This design was run with a modified .lib file in place of the original IHP SG13G2 PDK's. Gate delays, capacitances and power were changed (see the excerpt below), so these are not the results of the original IHP SG13G2. The PDK's .lef, .gds and wire RC files are unchanged.

$ cat src/rtl/tic_tac_toe_sequencer.sv
// rtl/tic_tac_toe_sequencer.sv - turn sequencer: board, cursor, player, turn timer, win/draw detection
module tic_tac_toe_sequencer #(
    parameter int unsigned TURN_SECONDS = 10
) (
    input  logic        clk,
    input  logic        rst,
    input  logic        move_pulse,
    input  logic        sel_pulse,
    input  logic        tick_1s,
    output logic [3:0]  cursor,
    output logic [17:0] board,
    output logic        turn,
    output logic [3:0]  timer,
    output logic        game_over,
    output logic [1:0]  winner,
    output logic [7:0]  win_line,
    output logic        invalid,
    output logic        timeout
);

    localparam logic [3:0] RELOAD = 4'(TURN_SECONDS);

    typedef enum logic [1:0] {S_PLAY, S_CHECK, S_OVER} state_t;

    state_t      state_q, state_d;
    logic [17:0] board_q, board_d;
    logic [3:0]  cursor_q, cursor_d;
    logic        turn_q, turn_d;
    logic [3:0]  timer_q, timer_d;
    logic        game_over_q, game_over_d;
    logic [1:0]  winner_q, winner_d;
    logic [7:0]  win_line_q, win_line_d;
    logic        invalid_q, invalid_d;
    logic        timeout_q, timeout_d;

    logic [1:0]  mark;
    logic [8:0]  mine;
    logic [8:0]  occ;
    logic [7:0]  lines;
    logic [4:0]  cur_idx;
    logic        cur_occ;

    // The mover's mark doubles as the pattern searched for in CHECK, since turn only toggles afterwards.
    assign mark    = {turn_q, ~turn_q};
    assign cur_idx = {cursor_q, 1'b0};
    assign cur_occ = |board_q[cur_idx +: 2];

    always_comb begin
        mine = '0;
        occ  = '0;
        for (int i = 0; i < 9; i++) begin
            mine[i] = (board_q[2*i +: 2] == mark);
            occ[i]  = |board_q[2*i +: 2];
        end
    end

    assign lines = {mine[2] & mine[4] & mine[6],
                    mine[0] & mine[4] & mine[8],
                    mine[2] & mine[5] & mine[8],
                    mine[1] & mine[4] & mine[7],
                    mine[0] & mine[3] & mine[6],
                    &mine[8:6],
                    &mine[5:3],
                    &mine[2:0]};

    always_ff @(posedge clk or negedge rst) begin
        if (!rst) begin
            state_q     <= S_PLAY;
            board_q     <= '0;
            cursor_q    <= '0;
            turn_q      <= 1'b0;
            timer_q     <= RELOAD;
            game_over_q <= 1'b0;
            winner_q    <= 2'b00;
            win_line_q  <= '0;
            invalid_q   <= 1'b0;
            timeout_q   <= 1'b0;
        end else begin
            state_q     <= state_d;
            board_q     <= board_d;
            cursor_q    <= cursor_d;
            turn_q      <= turn_d;
            timer_q     <= timer_d;
            game_over_q <= game_over_d;
            winner_q    <= winner_d;
            win_line_q  <= win_line_d;
            invalid_q   <= invalid_d;
            timeout_q   <= timeout_d;
        end
    end

    always_comb begin
        state_d = state_q;
        case (state_q)
            S_PLAY:  if (sel_pulse && !cur_occ) state_d = S_CHECK;
            S_CHECK: state_d = ((|lines) || (&occ)) ? S_OVER : S_PLAY;
            S_OVER:  if (sel_pulse) state_d = S_PLAY;
            default: state_d = S_PLAY;
        endcase
    end

    always_comb begin
        board_d     = board_q;
        cursor_d    = cursor_q;
        turn_d      = turn_q;
        timer_d     = timer_q;
        winner_d    = winner_q;
        win_line_d  = win_line_q;
        invalid_d   = 1'b0;
        timeout_d   = 1'b0;
        game_over_d = (state_d == S_OVER);
        case (state_q)
            S_PLAY: begin
                // Only the highest-priority pulse acts; lower ones are dropped.
                if (sel_pulse) begin
                    if (cur_occ) invalid_d = 1'b1;
                    else         board_d[cur_idx +: 2] = mark;
                end else if (move_pulse) begin
                    cursor_d = (cursor_q == 4'd8) ? 4'd0 : cursor_q + 4'd1;
                end else if (tick_1s) begin
                    if (timer_q > 4'd1) begin
                        timer_d = timer_q - 4'd1;
                    end else begin
                        timeout_d = 1'b1;
                        turn_d    = ~turn_q;
                        timer_d   = RELOAD;
                    end
                end
            end
            S_CHECK: begin
                if (|lines) begin
                    winner_d   = mark;
                    win_line_d = lines;
                end else if (&occ) begin
                    winner_d   = 2'b11;
                    win_line_d = '0;
                end else begin
                    turn_d  = ~turn_q;
                    timer_d = RELOAD;
                end
            end
            S_OVER: begin
                if (sel_pulse) begin
                    board_d    = '0;
                    cursor_d   = '0;
                    turn_d     = 1'b0;
                    timer_d    = RELOAD;
                    winner_d   = 2'b00;
                    win_line_d = '0;
                end
            end
            default: ;
        endcase
    end

    assign cursor    = cursor_q;
    assign board     = board_q;
    assign turn      = turn_q;
    assign timer     = timer_q;
    assign game_over = game_over_q;
    assign winner    = winner_q;
    assign win_line  = win_line_q;
    assign invalid   = invalid_q;
    assign timeout   = timeout_q;

endmodule

$ cat config.mk
export PLATFORM = ihp-sg13g2
export DESIGN_NAME = tic_tac_toe_sequencer
export DESIGN_NICKNAME = d
export VERILOG_FILES = /design/src/rtl/tic_tac_toe_sequencer.sv
export SDC_FILE = /design/constraint.sdc
export NUM_CORES = 1
export LEC_CHECK = 0
export CORE_AREA = 25 25 126 129
export CTS_CLUSTER_DIAMETER = 200
export DETAILED_ROUTE_END_ITERATION = 8
export DIE_AREA = 0 0 151 154
export DONT_BUFFER_PORTS = 1
export LIB_FILES = /design/modified/sg13g2_stdcell_typ_1p20V_25C.lib
export MAX_ROUTING_LAYER = Metal4
export SLEW_MARGIN = 20
export SYNTH_ARGS = -nofsm -noshare
export SYNTH_HDL_FRONTEND = slang
export SYNTH_SLANG_ARGS = --single-unit
$ cat constraint.sdc
create_clock -name clk -period 1.2 [get_ports clk]
set_input_delay 0.18 -clock clk [delete_from_list [all_inputs] [get_ports clk]]
set_output_delay 0.18 -clock clk [all_outputs]
set_load 0.005 [all_outputs]
$ cat ihp-sg13g2_excerpts/config.mk
# From ihp-sg13g2/config.mk (excerpt)
# The design's config.mk overrides what is set with ?=.
export DONT_USE_CELLS += \
sg13g2_lgcp_1 \
sg13g2_sighold \
sg13g2_slgcp_1 \
sg13g2_dfrbp_2
export IO_PLACER_V ?= Metal2
export IO_PLACER_H ?= Metal3
export CORE_MARGIN ?= 17.5
export PLACE_DENSITY ?= 0.65
export MIN_ROUTING_LAYER    ?= Metal2
export MAX_ROUTING_LAYER    ?= Metal5
$ cat ihp-sg13g2_excerpts/tech.lef
# From ihp-sg13g2/lef/sg13g2_tech.lef (excerpt)
LAYER Metal1
  TYPE ROUTING ;
  DIRECTION HORIZONTAL ;
  PITCH 0.42 ;
  WIDTH 0.16 ;
END Metal1
LAYER Metal2
  TYPE ROUTING ;
  DIRECTION VERTICAL ;
  PITCH 0.48 ;
  WIDTH 0.20 ;
END Metal2
LAYER Metal3
  TYPE ROUTING ;
  DIRECTION HORIZONTAL ;
  PITCH 0.42 ;
  WIDTH 0.20 ;
END Metal3
LAYER Metal4
  TYPE ROUTING ;
  DIRECTION VERTICAL ;
  PITCH 0.48 ;
  WIDTH 0.20 ;
END Metal4
LAYER Metal5
  TYPE ROUTING ;
  DIRECTION HORIZONTAL ;
  PITCH 0.42 ;
  WIDTH 0.20 ;
END Metal5
# From ihp-sg13g2/lef/sg13g2_stdcell.lef (excerpt)
SITE CoreSite
  CLASS CORE ;
  SIZE 0.48 BY 3.78 ;
END CoreSite
$ cat ihp-sg13g2_excerpts/setRC.tcl
# From ihp-sg13g2/setRC.tcl (excerpt)
# Resistance in kohm and capacitance in pF, per um of wire. Final timing uses extracted values instead.
set_layer_rc -layer Metal2 -resistance 2.53519E-03 -capacitance 1.69121E-04
set_layer_rc -layer Metal3 -resistance 1.54329E-03 -capacitance 1.82832E-04
set_layer_rc -layer Metal4 -resistance 6.31424E-04 -capacitance 1.66454E-04
set_layer_rc -layer Metal5 -resistance 6.84051E-04 -capacitance 8.57431E-05
set_wire_rc -signal -resistance 2.07259E-03 -capacitance 1.73072E-04
set_wire_rc -clock -resistance 2.48603E-03 -capacitance 1.44812E-04
$ cat ihp-sg13g2_excerpts/modified/cells.lib
/* Modified .lib (not the original IHP SG13G2 values) */
/* An excerpt, not the whole library; the values are the modified ones that the flow read. It holds,
   for a selection of cell families, the type with the most total area after synthesis (run 1). It
   also covers part of the worst setup path after layout (run 1). Some of that path's arcs have
   their delay table, with only the index points near the path's slews and loads. Of an arc's
   conditions, only those that set its delay on the path are kept. Further tables are examples, with
   their first few index points only. Other cells, attributes and tables are omitted. */
/* /design/modified/sg13g2_stdcell_typ_1p20V_25C.lib (modified) */
library (sg13g2_stdcell_typ_1p20V_25C) {
  delay_model : table_lookup;
  capacitive_load_unit (1,pf);
  leakage_power_unit : "1pW";
  time_unit : "1ns";
  voltage_unit : "1V";
  nom_voltage : 1.2;
  power_lut_template (POWER_7x7ds1) {
    variable_1 : input_transition_time;
    variable_2 : total_output_net_capacitance;
  }
  lu_table_template (TIMING_DELAY_7x7ds1) {
    variable_1 : input_net_transition;
    variable_2 : total_output_net_capacitance;
  }
  power_lut_template (passive_POWER_7x1ds1) {
    variable_1 : input_transition_time;
  }
  cell (sg13g2_a21oi_1) {
    area : 9.072;
    cell_leakage_power : 124.78;
    pin (Y) {
      direction : "output";
      function : "!((A1*A2)+B1)";
    }
    pin (A1) {
      direction : "input";
      capacitance : 0.00424963;
      rise_capacitance : 0.00421015;
      fall_capacitance : 0.00428911;
    }
    pin (A2) {
      direction : "input";
      capacitance : 0.00429978;
      rise_capacitance : 0.00436511;
      fall_capacitance : 0.00423446;
    }
    pin (B1) {
      direction : "input";
      capacitance : 0.00405839;
      rise_capacitance : 0.00415781;
      fall_capacitance : 0.00395898;
    }
  }
  cell (sg13g2_a22oi_1) {
    area : 10.8486;
    pin (Y) {
      direction : "output";
      function : "!((A1*A2)+(B1*B2))";
      timing () {
        related_pin : "A1";
        timing_sense : negative_unate;
        timing_type : combinational;
        when : "(A2 * B1)";
        cell_fall (TIMING_DELAY_7x7ds1) {
          index_1 ("0.0186, 0.0966");
          index_2 ("0.001, 0.0234");
          values ( \
            "0.0400399, 0.125703", \
            "0.0684776, 0.163538" \
          );
        }
      }
    }
    pin (A1) {
      direction : "input";
      capacitance : 0.00437609;
      rise_capacitance : 0.0043436;
      fall_capacitance : 0.00440858;
    }
    pin (A2) {
      direction : "input";
      capacitance : 0.00436492;
      rise_capacitance : 0.00443735;
      fall_capacitance : 0.00429251;
    }
    pin (B1) {
      direction : "input";
      capacitance : 0.0042834;
      rise_capacitance : 0.00447682;
      fall_capacitance : 0.00408999;
    }
    pin (B2) {
      direction : "input";
      capacitance : 0.0042517;
      rise_capacitance : 0.00434109;
      fall_capacitance : 0.00416232;
    }
  }
  cell (sg13g2_and2_1) {
    area : 9.072;
    cell_leakage_power : 111.464;
    pin (X) {
      direction : "output";
      function : "(A*B)";
      timing () {
        related_pin : "A";
        timing_sense : positive_unate;
        timing_type : combinational;
        cell_rise (TIMING_DELAY_7x7ds1) {
          index_1 ("0.0186, 0.0966");
          index_2 ("0.001, 0.0234");
          values ( \
            "0.0384525, 0.0783476", \
            "0.0571226, 0.0975821" \
          );
        }
      }
    }
    pin (A) {
      direction : "input";
      capacitance : 0.0032799;
      rise_capacitance : 0.00328224;
      fall_capacitance : 0.00327755;
    }
    pin (B) {
      direction : "input";
      capacitance : 0.00327159;
      rise_capacitance : 0.00334045;
      fall_capacitance : 0.00320273;
    }
  }
  cell (sg13g2_buf_1) {
    area : 7.2576;
    pin (X) {
      direction : "output";
      function : "A";
      timing () {
        related_pin : "A";
        timing_sense : positive_unate;
        timing_type : combinational;
        cell_rise (TIMING_DELAY_7x7ds1) {
          index_1 ("0.0186, 0.0966");
          index_2 ("0.001, 0.0234");
          values ( \
            "0.0412517, 0.0957114", \
            "0.0688687, 0.123859" \
          );
        }
      }
    }
    pin (A) {
      direction : "input";
      capacitance : 0.00337245;
      rise_capacitance : 0.00341617;
      fall_capacitance : 0.00332873;
    }
  }
  cell (sg13g2_buf_8) {
    area : 23.5872;
    cell_leakage_power : 568.006;
    pin (X) {
      direction : "output";
      function : "A";
    }
    pin (A) {
      direction : "input";
      capacitance : 0.012763;
      rise_capacitance : 0.0129762;
      fall_capacitance : 0.0125499;
    }
  }
  cell (sg13g2_dfrbpq_1) {
    area : 48.9888;
    cell_leakage_power : 525.831;
    pin (Q) {
      direction : "output";
      function : "IQ";
    }
    pin (CLK) {
      direction : "input";
      capacitance : 0.00360058;
      rise_capacitance : 0.00386016;
      fall_capacitance : 0.00329775;
      internal_power () {
        rise_power (passive_POWER_7x1ds1) {
          index_1 ("0.0186, 0.0966, 0.174");
          values ( \
            "0.0123724, 0.0119398, 0.0119693" \
          );
        }
      }
    }
    pin (D) {
      direction : "input";
      capacitance : 0.00184551;
      rise_capacitance : 0.00183239;
      fall_capacitance : 0.00185864;
    }
    pin (RESET_B) {
      direction : "input";
      capacitance : 0.00661266;
      rise_capacitance : 0.00662557;
      fall_capacitance : 0.00660189;
    }
    ff (IQ,IQN) {
      clear : "RESET_B'";
      clocked_on : "CLK";
      next_state : "D";
    }
  }
  cell (sg13g2_dfrbpq_2) {
    area : 50.8032;
    pin (Q) {
      direction : "output";
      function : "IQ";
      timing () {
        related_pin : "CLK";
        timing_sense : non_unate;
        timing_type : rising_edge;
        cell_rise (TIMING_DELAY_7x7ds1) {
          index_1 ("0.0186, 0.0966");
          index_2 ("0.001, 0.0468, 0.078");
          values ( \
            "0.102162, 0.145939, 0.17251", \
            "0.125067, 0.168839, 0.19539" \
          );
        }
      }
    }
    pin (CLK) {
      direction : "input";
      capacitance : 0.00361278;
      rise_capacitance : 0.00387279;
      fall_capacitance : 0.00330942;
    }
    pin (D) {
      direction : "input";
      capacitance : 0.00185026;
      rise_capacitance : 0.00183733;
      fall_capacitance : 0.00186321;
    }
    pin (RESET_B) {
      direction : "input";
      capacitance : 0.00666994;
      rise_capacitance : 0.0066834;
      fall_capacitance : 0.00665872;
    }
    ff (IQ,IQN) {
      clear : "RESET_B'";
      clocked_on : "CLK";
      next_state : "D";
    }
  }
  cell (sg13g2_inv_1) {
    area : 5.4432;
    cell_leakage_power : 47.2524;
    pin (Y) {
      direction : "output";
      function : "!(A)";
      timing () {
        related_pin : "A";
        timing_sense : negative_unate;
        timing_type : combinational;
        cell_rise (TIMING_DELAY_7x7ds1) {
          index_1 ("0.0186, 0.0966, 0.174");
          index_2 ("0.001, 0.0234, 0.039");
          values ( \
            "0.0205647, 0.0848969, 0.128137", \
            "0.0398334, 0.127379, 0.172342", \
            "0.0494593, 0.16103, 0.211237" \
          );
        }
      }
    }
    pin (A) {
      direction : "input";
      capacitance : 0.00289612;
      rise_capacitance : 0.00294839;
      fall_capacitance : 0.00284387;
    }
  }
  cell (sg13g2_mux2_2) {
    area : 19.9584;
    cell_leakage_power : 188.668;
    pin (X) {
      direction : "output";
      function : "(!S*A0)+(S*A1)";
      timing () {
        related_pin : "A0";
        timing_sense : positive_unate;
        timing_type : combinational;
        cell_rise (TIMING_DELAY_7x7ds1) {
          index_1 ("0.0186, 0.0966");
          index_2 ("0.001, 0.0468");
          values ( \
            "0.0666084, 0.124144", \
            "0.0944899, 0.152356" \
          );
        }
      }
    }
    pin (A0) {
      direction : "input";
      capacitance : 0.00296613;
      rise_capacitance : 0.00300836;
      fall_capacitance : 0.00292388;
    }
    pin (A1) {
      direction : "input";
      capacitance : 0.00307654;
      rise_capacitance : 0.00311892;
      fall_capacitance : 0.00303416;
    }
    pin (S) {
      direction : "input";
      capacitance : 0.00539513;
      rise_capacitance : 0.0054448;
      fall_capacitance : 0.00534545;
    }
  }
  cell (sg13g2_nand2_1) {
    area : 7.2576;
    cell_leakage_power : 50.3723;
    pin (Y) {
      direction : "output";
      function : "!(A*B)";
      internal_power () {
        related_pin : "B";
        rise_power (POWER_7x7ds1) {
          index_1 ("0.0186, 0.0966, 0.174");
          index_2 ("0.001, 0.0234, 0.039");
          values ( \
            "0.00201406, 0.00216639, 0.00214091", \
            "0.00185655, 0.00202584, 0.0020312", \
            "0.00197667, 0.00196217, 0.00200048" \
          );
        }
      }
    }
    pin (A) {
      direction : "input";
      capacitance : 0.0041846;
      rise_capacitance : 0.00424508;
      fall_capacitance : 0.00412412;
    }
    pin (B) {
      direction : "input";
      capacitance : 0.00431827;
      rise_capacitance : 0.00448924;
      fall_capacitance : 0.00414729;
    }
  }
  cell (sg13g2_nand3_1) {
    area : 9.072;
    pin (Y) {
      direction : "output";
      function : "!(A*B*C)";
      timing () {
        related_pin : "A";
        timing_sense : negative_unate;
        timing_type : combinational;
        cell_rise (TIMING_DELAY_7x7ds1) {
          index_1 ("0.0186, 0.0966");
          index_2 ("0.001, 0.0234, 0.039");
          values ( \
            "0.0263872, 0.0920688, 0.136605", \
            "0.050773, 0.136339, 0.182307" \
          );
        }
      }
    }
    pin (A) {
      direction : "input";
      capacitance : 0.00417567;
      rise_capacitance : 0.00422782;
      fall_capacitance : 0.00412351;
    }
    pin (B) {
      direction : "input";
      capacitance : 0.00436376;
      rise_capacitance : 0.00451662;
      fall_capacitance : 0.0042109;
    }
    pin (C) {
      direction : "input";
      capacitance : 0.0043198;
      rise_capacitance : 0.00449536;
      fall_capacitance : 0.00414423;
    }
  }
  cell (sg13g2_nand4_1) {
    area : 10.8864;
    pin (Y) {
      direction : "output";
      function : "!(A*B*C*D)";
      timing () {
        related_pin : "A";
        timing_sense : negative_unate;
        timing_type : combinational;
        cell_rise (TIMING_DELAY_7x7ds1) {
          index_1 ("0.0186, 0.0966, 0.174");
          index_2 ("0.001, 0.0234, 0.039");
          values ( \
            "0.028072, 0.093475, 0.138009", \
            "0.0541011, 0.138018, 0.183896", \
            "0.0670237, 0.173539, 0.224534" \
          );
        }
      }
      timing () {
        related_pin : "D";
        timing_sense : negative_unate;
        timing_type : combinational;
        cell_fall (TIMING_DELAY_7x7ds1) {
          index_1 ("0.0186, 0.0966");
          index_2 ("0.001, 0.0234");
          values ( \
            "0.085445, 0.268717", \
            "0.112058, 0.298685" \
          );
        }
      }
    }
    pin (A) {
      direction : "input";
      capacitance : 0.00416299;
      rise_capacitance : 0.00420858;
      fall_capacitance : 0.00411739;
    }
    pin (B) {
      direction : "input";
      capacitance : 0.00436499;
      rise_capacitance : 0.00450512;
      fall_capacitance : 0.00422485;
    }
    pin (C) {
      direction : "input";
      capacitance : 0.00439215;
      rise_capacitance : 0.00455071;
      fall_capacitance : 0.00423359;
    }
    pin (D) {
      direction : "input";
      capacitance : 0.00434904;
      rise_capacitance : 0.00452584;
      fall_capacitance : 0.00417226;
    }
  }
  cell (sg13g2_nor2_1) {
    area : 7.2576;
    cell_leakage_power : 61.3634;
    pin (Y) {
      direction : "output";
      function : "!(A+B)";
      timing () {
        related_pin : "A";
        timing_sense : negative_unate;
        timing_type : combinational;
        cell_rise (TIMING_DELAY_7x7ds1) {
          index_1 ("0.0186, 0.0966, 0.174");
          index_2 ("0.001, 0.0234");
          values ( \
            "0.0390115, 0.160813", \
            "0.0610179, 0.189757", \
            "0.0729752, 0.215012" \
          );
        }
      }
    }
    pin (A) {
      direction : "input";
      capacitance : 0.00316231;
      rise_capacitance : 0.00313267;
      fall_capacitance : 0.00319195;
    }
    pin (B) {
      direction : "input";
      capacitance : 0.00303582;
      rise_capacitance : 0.00311248;
      fall_capacitance : 0.00295915;
    }
  }
  cell (sg13g2_o21ai_1) {
    area : 9.072;
    cell_leakage_power : 89.9144;
    pin (Y) {
      direction : "output";
      function : "!((A1+A2)*B1)";
      timing () {
        related_pin : "A1";
        timing_sense : negative_unate;
        timing_type : combinational;
        cell_rise (TIMING_DELAY_7x7ds1) {
          index_1 ("0.0186, 0.0966");
          index_2 ("0.001, 0.0234");
          values ( \
            "0.0528048, 0.176665", \
            "0.0753252, 0.202265" \
          );
        }
      }
      internal_power () {
        related_pin : "B1";
        rise_power (POWER_7x7ds1) {
          index_1 ("0.0186, 0.0966, 0.174");
          index_2 ("0.001, 0.0234");
          values ( \
            "0.0021922, 0.00285698", \
            "0.00199367, 0.00255146", \
            "0.00218561, 0.00236421" \
          );
        }
      }
    }
    pin (A1) {
      direction : "input";
      capacitance : 0.00468645;
      rise_capacitance : 0.00481521;
      fall_capacitance : 0.0045577;
    }
    pin (A2) {
      direction : "input";
      capacitance : 0.00464343;
      rise_capacitance : 0.00490328;
      fall_capacitance : 0.00438359;
    }
    pin (B1) {
      direction : "input";
      capacitance : 0.00446139;
      rise_capacitance : 0.00458647;
      fall_capacitance : 0.0043363;
    }
  }
  cell (sg13g2_or4_1) {
    area : 14.5152;
    cell_leakage_power : 75.7065;
    pin (X) {
      direction : "output";
      function : "(A+B+C+D)";
      timing () {
        related_pin : "A";
        timing_sense : positive_unate;
        timing_type : combinational;
        cell_rise (TIMING_DELAY_7x7ds1) {
          index_1 ("0.0186, 0.0966, 0.174");
          index_2 ("0.001, 0.0234");
          values ( \
            "0.0425565, 0.0864303", \
            "0.0696969, 0.113474", \
            "0.0884514, 0.133007" \
          );
        }
      }
    }
    pin (A) {
      direction : "input";
      capacitance : 0.00315718;
      rise_capacitance : 0.00317324;
      fall_capacitance : 0.00314111;
    }
    pin (B) {
      direction : "input";
      capacitance : 0.00304652;
      rise_capacitance : 0.00308935;
      fall_capacitance : 0.00300371;
    }
    pin (C) {
      direction : "input";
      capacitance : 0.00300656;
      rise_capacitance : 0.00306875;
      fall_capacitance : 0.00294437;
    }
    pin (D) {
      direction : "input";
      capacitance : 0.00290639;
      rise_capacitance : 0.00303362;
      fall_capacitance : 0.00277917;
    }
  }
}
# results with the modified .lib
Use of the excerpt's cells after synthesis (run 1)
{ "synth_cell_usage": {"columns": ["cell_type", "n", "area_um2"], "rows": [
  ["dfrbpq_1", 41, 2008.5],
  ["o21ai_1", 35, 317.5],
  ["nand2_1", 36, 261.3],
  ["a21oi_1", 22, 199.6],
  ["nor2_1", 27, 196.0],
  ["nand3_1", 18, 163.3],
  ["a22oi_1", 10, 108.5],
  ["inv_1", 18, 98.0],
  ["and2_1", 10, 90.7],
  ["nand4_1", 8, 87.1],
  ["mux2_2", 4, 79.8],
  ["buf_8", 3, 70.8],
  ["buf_1", 5, 36.3],
  ["or4_1", 1, 14.5],
  ["other types (16)", 65, 743.9],
  ["total", 303, 4475.7]
]} }

Worst setup path after layout (run 1), arc by arc
With extracted wires. A load is pins plus wire; the timer also models wire resistance, so a delay can differ from the table's value at that load.
{ "layout_launch": {"path_type": "reg-to-reg", "launch_clk_at_ns": 0.2085} }
{ "layout_path_arcs": {"columns": ["cell_type", "pins", "edge_in_out", "wire_delay_in_ns", "input_transition_ns", "fanout", "load_pF", "arc_delay_ns", "out_arrival_ns"], "rows": [
  ["dfrbpq_2", "CLK to Q", "rise to rise", 0.0000, 0.0414, 5, 0.0448, 0.1502, 0.3587],
  ["buf_8", "A to X", "rise to rise", 0.0008, 0.0614, 5, 0.0290, 0.0726, 0.4321],
  ["buf_1", "A to X", "rise to rise", 0.0004, 0.0241, 1, 0.0070, 0.0577, 0.4902],
  ["nand4_1", "D to Y", "rise to fall", 0.0001, 0.0311, 2, 0.0113, 0.1740, 0.6643],
  ["buf_1", "A to X", "fall to fall", 0.0001, 0.1650, 1, 0.0058, 0.0957, 0.7602],
  ["nand4_1", "A to Y", "fall to rise", 0.0001, 0.0266, 1, 0.0053, 0.0437, 0.8040],
  ["a22oi_1", "A1 to Y", "rise to fall", 0.0000, 0.0660, 2, 0.0124, 0.1036, 0.9076],
  ["nand3_1", "A to Y", "fall to rise", 0.0002, 0.0880, 2, 0.0092, 0.0787, 0.9864],
  ["buf_1", "A to X", "rise to rise", 0.0000, 0.0696, 1, 0.0094, 0.0797, 1.0662],
  ["nand2_2", "B to Y", "rise to fall", 0.0001, 0.0397, 2, 0.0178, 0.0800, 1.1463],
  ["buf_2", "A to X", "fall to fall", 0.0001, 0.0732, 4, 0.0233, 0.0968, 1.2432],
  ["a221oi_1", "A2 to Y", "fall to rise", 0.0002, 0.0402, 1, 0.0028, 0.1290, 1.3725]
]} }
{ "layout_capture": {"arrival_time_ns": 1.3725, "required_ns": 1.3261, "path_slack_ns": -0.0464} }

# results with the modified .lib
==> qor.yml, run 1 <==
pwr:
  fin_total_pwr_mw: 6.84
  irDropWorstVdd_uv: 7060
  p_per_area_nw_per_um2: 1280
  p_leak_nw: 244
global_route:
  grt_max_degree: 42
  grt_util_all_layers_pct: 8.72
  use_metal4_pct: 0.156
  grt_pass1_vias: 2492
  top_usage_layer: "Metal2"
  grt_use_metal2_pct: 15.7
  grt_pass1_wl_um: 16300
  grtUsagemetal3_pct: 9.97
  overflow: 0
  antenna_found_initial: 0
detailed_routing:
  drc: 0
  via_count: 2575
  dr_wl_metal4_um: 630
  drtIter0Drc: 139
  wl_metal3_um: 4610
  wl_metal2_um: 5190
  antenna_left: 0
  viasPerCell: 6.33
  dr.pass1.iters: 4
  avgRoutedWirePerCell_um: 25.6
  routed_wl_um: 10400
sta:
  maxSlewHeadroom_pct: 89.4
  period_minus_slack_ns: 1.25
  drv_fanout: 0
  fin_worst_skew_ns: 0.00244
  postLayoutSetupSlackWorst_ns: -0.0464
  rsz0062_at_grt: "true"
  fin_crit_sh_pct: 104
  tns_ns: -0.327
  max_freq_ghz: 0.802
  setup_viol: 11
  tightest_slew_ns: 0.265
  finalHoldViolations: 0
  final-max-slew-violation-count: 0
placed_design:
  place_area_um2: 4940
  port_buffers: 0
  place_inst: 371
  gp_congestion: 0.578
  place_ws_ns: -0.108
  dp_hpwl_um: 7880
worst_hold_path:
  min_path_type: "input pin to asynchronous set/reset pin"
worst_setup_path:
  ff2ff_path_depth: 11
  arrival_ns: 1.37
  slowest_stage: "nand4_1"
  cp_cell_sequence: "buf_8 -> buf_1 -> nand4_1 -> buf_1 -> nand4_1 -> a22oi_1 -> nand3_1 -> buf_1 -> nand2_2 -> buf_2 -> a221oi_1"
  r2r_end: "winner[1]$_DFFE_PN0P_"
  cp-start-kind: "register"
  critPathRequiredTime_ns: 1.33
  crit_path_frequent_cell: "buf_1"
  critPathMaxStageDelay_ns: 0.17
  endpoint_kind: "register"
  critPathMaxFanout: 5
  r2r_slack_ns: -0.05
  timing.rr.start: "turn$_DFFE_PN0P_"
  critical_path_class: "register to register"
clock_tree:
  cts_tree: "built"
  path_clk_slew_ns: 0.04
  clock_path_buffers: 2
  ctsHtreeMaxLevel: 3
  cts_hold_buf: 0
  clockRootBuffer: "buf_4"
  cts.sinks: 41
  cts_buffers: 9
  clk_latency_ns: 0.21
cells_and_area:
  n_fill_cell: 603
  antennaDiodeCount: 0
  finalNetCount: 407
  drive_above_1_share_pct: 11.8
  area_growth_pct: 19.5
  fin_area_um2: 5350
  finalNonFillerCells: 407
die:
  dieArea_um2: 23300
  rows: 27
  die_y_um: 154
  fp.dieW_um: 151
  start_util_pct: 43.7
  nWellTaps: 0
  pin_count: 45
  coreArea_um2: 10200
yosys:
  yosys_register_bits: 41
  syn-num-nets: 308
  synth_cell_types: 30
  synth.yosys.seq_area_share_pct: 44.9
  yosysWarnings: 1
  postSynthAreaPerCell_um2: 14.8
  netlist_area_um2: 4480
  syn_inst: 303
flow_run:
  max_cap_violations: 0
run_status:
  violations: "negative setup slack"
  outcome: "finished with violations"
## flip-flops by register name (all words and copies together) (netlist names), 2 cells and up
signal / cells
win_line: 8
board: 18
timer: 4
cursor: 4
winner: 2
## cells by family after synthesis
family | share of synthesized area [%]
compound gates | 16.9
buf+inv | 5.63
flops | 44.9
mux | 3.49
simple gates | 29.1
## timing repair
action | 4_1_cts | 5_1_grt
endpoints found under the setup margin | 15 | 22
setup buffers | 17 | 4
resized for setup | 14 | 3
pin swaps | 9 | 4
## power by group
group	switching (mW)	internal (mW)	total [mW]
logic	1.58	1.22	2.81
registers	0.358	2.84	3.20
clock network	0.404	0.438	0.843
total	2.34	4.50	6.84
## worst max-delay path by stage
stage                               from                 endpoint  slack (ns)  cells after the start
finish                  turn$_DFFE_PN0P_    winner[1]$_DFFE_PN0P_       -0.05                     11
global route        board[1]$_DFFE_PN0P_    winner[1]$_DFFE_PN0P_       -0.13                     10
CTS                     turn$_DFFE_PN0P_  win_line[2]$_DFFE_PN0P_      0.0004                     11
detailed placement      turn$_DFFE_PN0P_     timer[0]$_DFFE_PN0P_       -0.11                      8
global placement        turn$_DFFE_PN0P_  win_line[4]$_DFFE_PN0P_       -0.04                      9
floorplan               turn$_DFFE_PN0P_  win_line[6]$_DFFE_PN0P_       0.003                      9
## critical path, delay by kind of cell, from the launching register on
| kind | cells | cell delay (ns) |
|---|---|---|
| AND/OR/NAND/NOR | 4 | 0.37 |
| flip-flops | 1 | 0.15 |
| buffers and inverters | 5 | 0.41 |
| AO/OA/AOI/OAI | 2 | 0.23 |
## layout by cell type (no fill, tap or decap), drive strengths merged
master / count
mux4: 2
nand2: 37
a22oi: 10
mux2: 4
nor4: 4
or2: 1
and3: 3
buf: 114
nor2b: 20
nor3: 5
or4: 1
and2: 10
o21ai: 35
inv: 20
a21oi: 22
a21o: 7
nand3: 18
nand4: 8
nor2: 28
dfrbpq: 41
nand3b: 4
a221oi: 3
nand2b: 10
## cell usage after synthesis
master,count,area (µm²)
nor2b_2,2,25.4
nor2b_1,18,163
nand3_1,18,163
inv_2,1,7.26
and2_1,10,90.7
mux2_2,4,79.8
nand2b_1,10,90.7
inv_4,1,10.9
and3_1,3,38.1
a22oi_1,10,108
o21ai_1,35,318
nor3_1,5,45.4
a21oi_1,22,200
a21o_1,7,88.9
nor2_1,27,196
dfrbpq_1,41,2010
nand2_2,1,10.9
nand2_1,36,261
a221oi_1,3,43.5
inv_1,18,98.0
nor2_2,1,10.9
nand4_1,8,87.1
nor4_1,4,43.5
or2_1,1,9.07
buf_1,5,36.3
buf_4,2,29.0
mux4_1,2,76.2
nand3b_1,4,50.8
buf_8,3,70.8
or4_1,1,14.5
## cell type report
class / instances / area (µm²) / area share (%)
multi-input combinational: 232 / 2260 / 42.2
clock buffer: 16 / 194 / 3.63
sequential: 41 / 2010 / 37.6
inverter: 20 / 122 / 2.27
timing repair buffer: 98 / 762 / 14.2
## through the flow
stage | hold slack, ns | util (%)
after floorplan | 0.206 | -
after global placement | 0.228 | 48.2
after detailed placement | 0.229 | 48.2
after CTS | 0.0239 | 51.9
after global routing | 0.00866 | 52.2
final | 0.0273 | 52.2
## layer usage
| metal | share of wire (%) | vias to the layer above |
|---|---|---|
| Metal2 | 50 | 1174 |
| Metal1 | - | 1301 |
| Metal3 | 44 | 100 |
| Metal5 | 0 | - |
| Metal4 | 6.0 | 0 |
(Power assumes the default switching activity.)
==> inputs of run 2 (changes only) <==
- CELL_PAD_IN_SITES_DETAIL_PLACEMENT: not set -> 0
- CELL_PAD_IN_SITES_GLOBAL_PLACEMENT: not set -> 2
- CORE_AREA: 25 25 126 129 -> 25 25 138 141
- DIE_AREA: 0 0 151 154 -> 0 0 163 166
- PLACE_DENSITY_LB_ADDON: not set -> 0.1
- SKIP_LAST_GASP: not set -> 1
# results with the modified .lib
==> run 2 against run 1 <==
Effect of this change: the flow still finishes with violations (negative setup slack); routed wire length increased by 12%; die area is 16% higher; critical path depth decreased by 2; final cell count is 5.7% higher; sequential share of layout area down 1.5 points; hold slack improved by 0.0034 ns; sequential cell count unchanged; via count is 0.82% lower; non-clock buffer count is 23 higher; register-to-register slack got worse by 0.02 ns; critical endpoint is now win_line[2]$_DFFE_PN0P_; design area is 4.3% higher; critical path type unchanged.
==> qor.yml, run 2 (synthesis gave the netlist of run 1 again) <==
clock_tree:
  ctsHtreeMaxLevel: 3
  clock_path_buffers: 2
  cts_tree: "built"
  cts_hold_buf: 0
  clockRootBuffer: "buf_4"
  cts.sinks: 41
  path_clk_slew_ns: 0.04
  cts_buffers: 9
  clk_latency_ns: 0.20
cells_and_area:
  drive_above_1_share_pct: 14.7
  finish.utilization_pct: 43.8
  largest_reg_flops: 18
  n_fill_cell: 835
  area_growth_pct: 24.7
  antennaDiodeCount: 0
  finalNetCount: 430
  layout_common_cells: "buf_1 (110), dfrbpq_1 (38), o21ai_1 (35), nand2_1 (32), nor2_1 (24)"
  final_common_cell: "buf_1"
detailed_routing:
  dr_wl_metal4_um: 261
  via_count: 2554
  drtIter0Drc: 147
  routed_wl_um: 11700
  viasPerCell: 5.94
  dr.pass1.iters: 4
  avgRoutedWirePerCell_um: 27.2
  antenna_left: 0
  drc: 0
  wl_metal3_um: 5240
  wl_metal2_um: 6200
worst_setup_path:
  cp-start-kind: "register"
  arrival_ns: 1.39
  slowest_stage: "a221oi_1"
  cp_cell_sequence: "nand3b_1 -> nand2b_2 -> nand4_1 -> a221oi_1 -> nand3_1 -> buf_4 -> nand2_2 -> buf_8 -> mux2_2"
  critPathMaxStageDelay_ns: 0.20
  endpoint_kind: "register"
  cp_num_buf_inv: 2
  critPathMaxFanout: 8
  timing.rr.start: "turn$_DFFE_PN0P_"
  cp_top_family: "simple AND/OR/NAND/NOR gates"
  r2r_end: "win_line[2]$_DFFE_PN0P_"
  r2r_slack_ns: -0.06
  critical_path_class: "register to register"
  ff2ff_path_depth: 9
  critPathRequiredTime_ns: 1.33
global_route:
  grt_util_all_layers_pct: 8.38
  grt_pass1_wl_um: 18200
  grt_pass1_vias: 2580
  overflow: 0
  antenna_found_initial: 0
  grt_max_degree: 42
pwr:
  irDropWorstVdd_uv: 13400
  p_int_mw: 4.60
  seq_power_share_pct: 45.4
  p_sw_mw: 2.46
  combPwrFrac_pct: 42.5
  fin_total_pwr_mw: 7.06
  swShare_pct: 34.9
  p_per_area_nw_per_um2: 1270
  clkPwrFrac_pct: 12.1
  p_leak_nw: 339
die:
  die_y_um: 166
  coreArea_um2: 12700
  dieArea_um2: 27100
  fp.dieW_um: 163
  pin_count: 45
  start_util_pct: 35.1
  nWellTaps: 0
  rows: 30
run_status:
  violations: "negative setup slack"
  outcome: "finished with violations"
placed_design:
  gp_congestion: 0.608
  dp_hpwl_um: 9010
  port_buffers: 0
sta:
  final-max-slew-violation-count: 0
  postLayoutSetupSlackWorst_ns: -0.0615
  finalHoldViolations: 0
  setup_viol: 14
  fin_worst_skew_ns: 0.00482
  fin_crit_sh_pct: 105
  period_minus_slack_ns: 1.26
  maxSlewHeadroom_pct: 91.5
  rsz0062_at_grt: "true"
  tightest_slew_ns: 0.213
  max_freq_ghz: 0.793
  drv_fanout: 0
worst_hold_path:
  hold_end: "game_over$_DFF_PN0_"
  min_path_type: "input pin to register"
  hold_start: "sel_pulse"
  whs_path_depth: 1
flow_run:
  max_cap_violations: 0
run 2: what timing repair did:
action | CTS | global route
gates cloned | 0 | 0
setup buffers | 36 | 6
gates resized for setup | 11 | 17
pin swaps | 12 | 12
setup endpoints to repair | 14 | 29
run 2: metal layers:
metal,share of wire (%),vias to the layer above,GRT usage (%)
Metal3,45,49,9.41
Metal2,53,1163,15.5
Metal4,2.2,0,0
Metal5,0,-,-
Metal1,-,1342,-
run 2: stage by stage:
step	instances	worst slack (ns)	instance area, µm²	hold slack, ns	setup TNS (ns)
3_5_place_dp	374	-0.0903	4960	0.228	-0.649
4_1_cts	426	-0.0254	5470	0.0240	-0.143
5_1_grt	430	-0.146	5580	0.00824	-1.99
3_3_place_gp	374	-0.0235	4960	0.225	-0.201
2_1_floorplan	303	0.00315	4480	0.206	0
6_report	430	-0.0615	5580	0.0308	-0.540
run 2: power by group through the flow:
stage | logic, mW | registers (mW) | clock network, mW
after global placement | 2.72 | 3.21 | 0
final | 3.00 | 3.21 | 0.853
after global routing | 3.35 | 3.27 | 0.948
after CTS | 2.89 | 3.21 | 0.879
after floorplan | 1.82 | 3.17 | 0
after detailed placement | 2.73 | 3.22 | 0
run 2: final cells by class:
cell class	count	area, µm²	share of cell area [%]
multi-input cells	232	2320	41.5
flip-flops and latches	41	2010	36.1
repair buffers	121	938	16.8
clock buffers	16	194	3.48
inverters	20	118	2.11
run 2: worst max path at each step:
stage | start | endpoint | slack [ns] | depth (start not counted)
2_1_floorplan | turn$_DFFE_PN0P_ | win_line[6]$_DFFE_PN0P_ | 0.003 | 9
4_1_cts | turn$_DFFE_PN0P_ | winner[1]$_DFFE_PN0P_ | -0.03 | 10
3_5_place_dp | turn$_DFFE_PN0P_ | winner[1]$_DFFE_PN0P_ | -0.09 | 10
5_1_grt | turn$_DFFE_PN0P_ | win_line[2]$_DFFE_PN0P_ | -0.15 | 9
6_report | turn$_DFFE_PN0P_ | win_line[2]$_DFFE_PN0P_ | -0.06 | 9
3_3_place_gp | turn$_DFFE_PN0P_ | winner[0]$_DFFE_PN0P_ | -0.02 | 10
run 2: worst register-to-register path, stage delays in order (launching register included):
cell	delay [ns]
dfrbpq_2	0.14
nand3b_1	0.09
nand2b_2	0.12
nand4_1	0.14
a221oi_1	0.20
nand3_1	0.13
buf_4	0.10
nand2_2	0.06
buf_8	0.08
mux2_2	0.13
==> inputs of run 3 (changes only) <==
- TNS_END_PERCENT: not set -> 20
- clock period: 1.2 -> 1.1 ns (I/O delays scaled with it)
# results with the modified .lib
==> run 3 against run 2 <==
Effect of this change: the flow still finishes with violations (negative setup slack); combinational power rose by 8.7%; routed wire length fell by 1.4%; sequential power rose by 8.4%; setup slack got worse by 0.091 ns; global-route usage fell by 0.11 points; total power rose by 8.7%; non-clock buffer count rose by 4; critical endpoint is now winner[0]$_DFFE_PN0P_; largest power group unchanged.
==> qor.yml, run 3 (synthesis gave the netlist of run 1 again) <==
worst_setup_path:
  arrival_ns: 1.37
  cp-start-kind: "register"
  slowest_stage: "nand3b_1"
  cp_cell_sequence: "buf_2 -> nand3b_1 -> nand2b_1 -> nand4_1 -> a22oi_1 -> nand3_1 -> buf_2 -> nand2_2 -> buf_8 -> a221oi_1"
  critical_path_class: "register to register"
  critPathRequiredTime_ns: 1.22
  endpoint_kind: "register"
  critPathMaxFanout: 8
  crit_path_frequent_cell: "buf_2"
  r2r_slack_ns: -0.15
  cp_top_family: "simple AND/OR/NAND/NOR gates"
  critPathMaxStageDelay_ns: 0.16
  cp_num_buf_inv: 3
sta:
  period_minus_slack_ns: 1.25
  final-max-slew-violation-count: 0
  tightest_slew_ns: 0.221
  postLayoutSetupSlackWorst_ns: -0.152
  fin_crit_sh_pct: 114
  maxSlewHeadroom_pct: 91.2
  max_freq_ghz: 0.799
  finalHoldViolations: 0
  rsz0062_at_grt: "true"
  drv_fanout: 0
  fin_worst_skew_ns: 0.00748
  setup_viol: 28
  tns_ns: -2.42
die:
  rows: 30
  pin_count: 45
  dieArea_um2: 27100
  fp.dieW_um: 163
  die_y_um: 166
  coreArea_um2: 12700
  start_util_pct: 35.1
  nWellTaps: 0
cells_and_area:
  layout_common_cells: "buf_1 (106), dfrbpq_1 (38), nand2_1 (36), o21ai_1 (35), nor2_1 (27)"
  final_common_cell: "buf_1"
  largest_reg_flops: 18
  n_fill_cell: 838
  finalNetCount: 434
  finalNonFillerCells: 434
  antennaDiodeCount: 0
  finish.utilization_pct: 43.6
  drive_above_1_share_pct: 13.1
  area_growth_pct: 24.2
  multi_input_area_um2: 2260
  final-seq-area_um2: 2010
clock_tree:
  ctsHtreeMaxLevel: 3
  clockRootBuffer: "buf_4"
  path_clk_slew_ns: 0.05
  cts_tree: "built"
  clock_path_buffers: 2
  clk_latency_ns: 0.21
  cts.sinks: 41
  cts_buffers: 9
detailed_routing:
  antenna_left: 0
  viasPerCell: 5.93
  drc: 0
  dr.pass1.iters: 4
  drtIter0Drc: 145
  routed_wl_um: 11500
  via_count: 2573
  avgRoutedWirePerCell_um: 26.6
placed_design:
  place_ws_ns: -0.165
  gp_congestion: 0.609
  place_inst: 398
  dp_hpwl_um: 9020
  port_buffers: 0
global_route:
  grt_util_all_layers_pct: 8.28
  overflow: 0
  grt_max_degree: 42
  grt_pass1_wl_um: 18100
  grt_pass1_vias: 2709
  antenna_found_initial: 0
run_status:
  violations: "negative setup slack"
  outcome: "finished with violations"
pwr:
  irDropWorstVdd_uv: 13300
  p_leak_nw: 342
  fin_total_pwr_mw: 7.68
  p_per_area_nw_per_um2: 1380
flow_run:
  max_cap_violations: 0
worst_hold_path:
  min_path_type: "input pin to asynchronous set/reset pin"
## run 3: cell count changes in the layout (fill, tap and decap cells not counted), moves of 2 or more
cell / before / now
buf_1: 110 / 106
buf_2: 14 / 23
nand2_1: 32 / 36
nand2_2: 5 / 1
nand2b_1: 7 / 9
nand2b_2: 3 / 1
nor2_1: 24 / 27
nor2_2: 4 / 1
nor2b_1: 12 / 15
nor2b_2: 8 / 5
## run 3: path summary, 6_finish.rpt
| kind | end | cells after the start | from |
|---|---|---|---|
| setup / recovery | winner[0]$_DFFE_PN0P_ | 10 | turn$_DFFE_PN0P_ |
| hold / removal | win_line[7]$_DFFE_PN0P_ | 0 | rst |
| setup reg to reg | winner[0]$_DFFE_PN0P_ | 10 | turn$_DFFE_PN0P_ |
| hold reg to reg | win_line[4]$_DFFE_PN0P_ | 1 | win_line[4]$_DFFE_PN0P_ |
| max in group asynchronous | board[4]$_DFFE_PN0P_ | 0 | rst |
| min in group clk | cursor[0]$_DFFE_PN0P_ | 1 | sel_pulse |
## run 3: repair_timing
item / CTS / global route
resized for setup: 13 / 3
pin swaps: 14 / 5
hold buffers: 0 / 1
hold endpoints to repair: 0 / 2
setup buffers: 17 / 2
endpoints found under the setup margin: 28 / 33
## run 3: per-stage QoR
step,hold WS (ns),area (µm²)
after floorplan,0.206,4480
after global placement,0.228,5150
after detailed placement,0.227,5150
after CTS,0.00765,5520
after global routing,0.00651,5560
final,0.0183,5560
## run 3: cell type report
class | instances | share of cell area (%)
flip-flops and latches | 41 | 36.2
clock buffers | 16 | 3.49
multi-input cells | 232 | 40.7
repair buffers | 125 | 17.4
inverters | 20 | 2.12
## run 3: layer usage
metal	up-vias	track usage, %	wire length (µm)
Metal1	1356	-	-
Metal4	0	0	158
Metal3	27	9.81	5290
Metal2	1190	14.6	6100
Metal5	-	-	0
## run 3: where the power goes
part,internal (mW),total (mW),switching (mW)
logic,1.44,3.26,1.82
clock network,0.479,0.940,0.461
registers,3.10,3.48,0.381
total,5.02,7.68,2.66
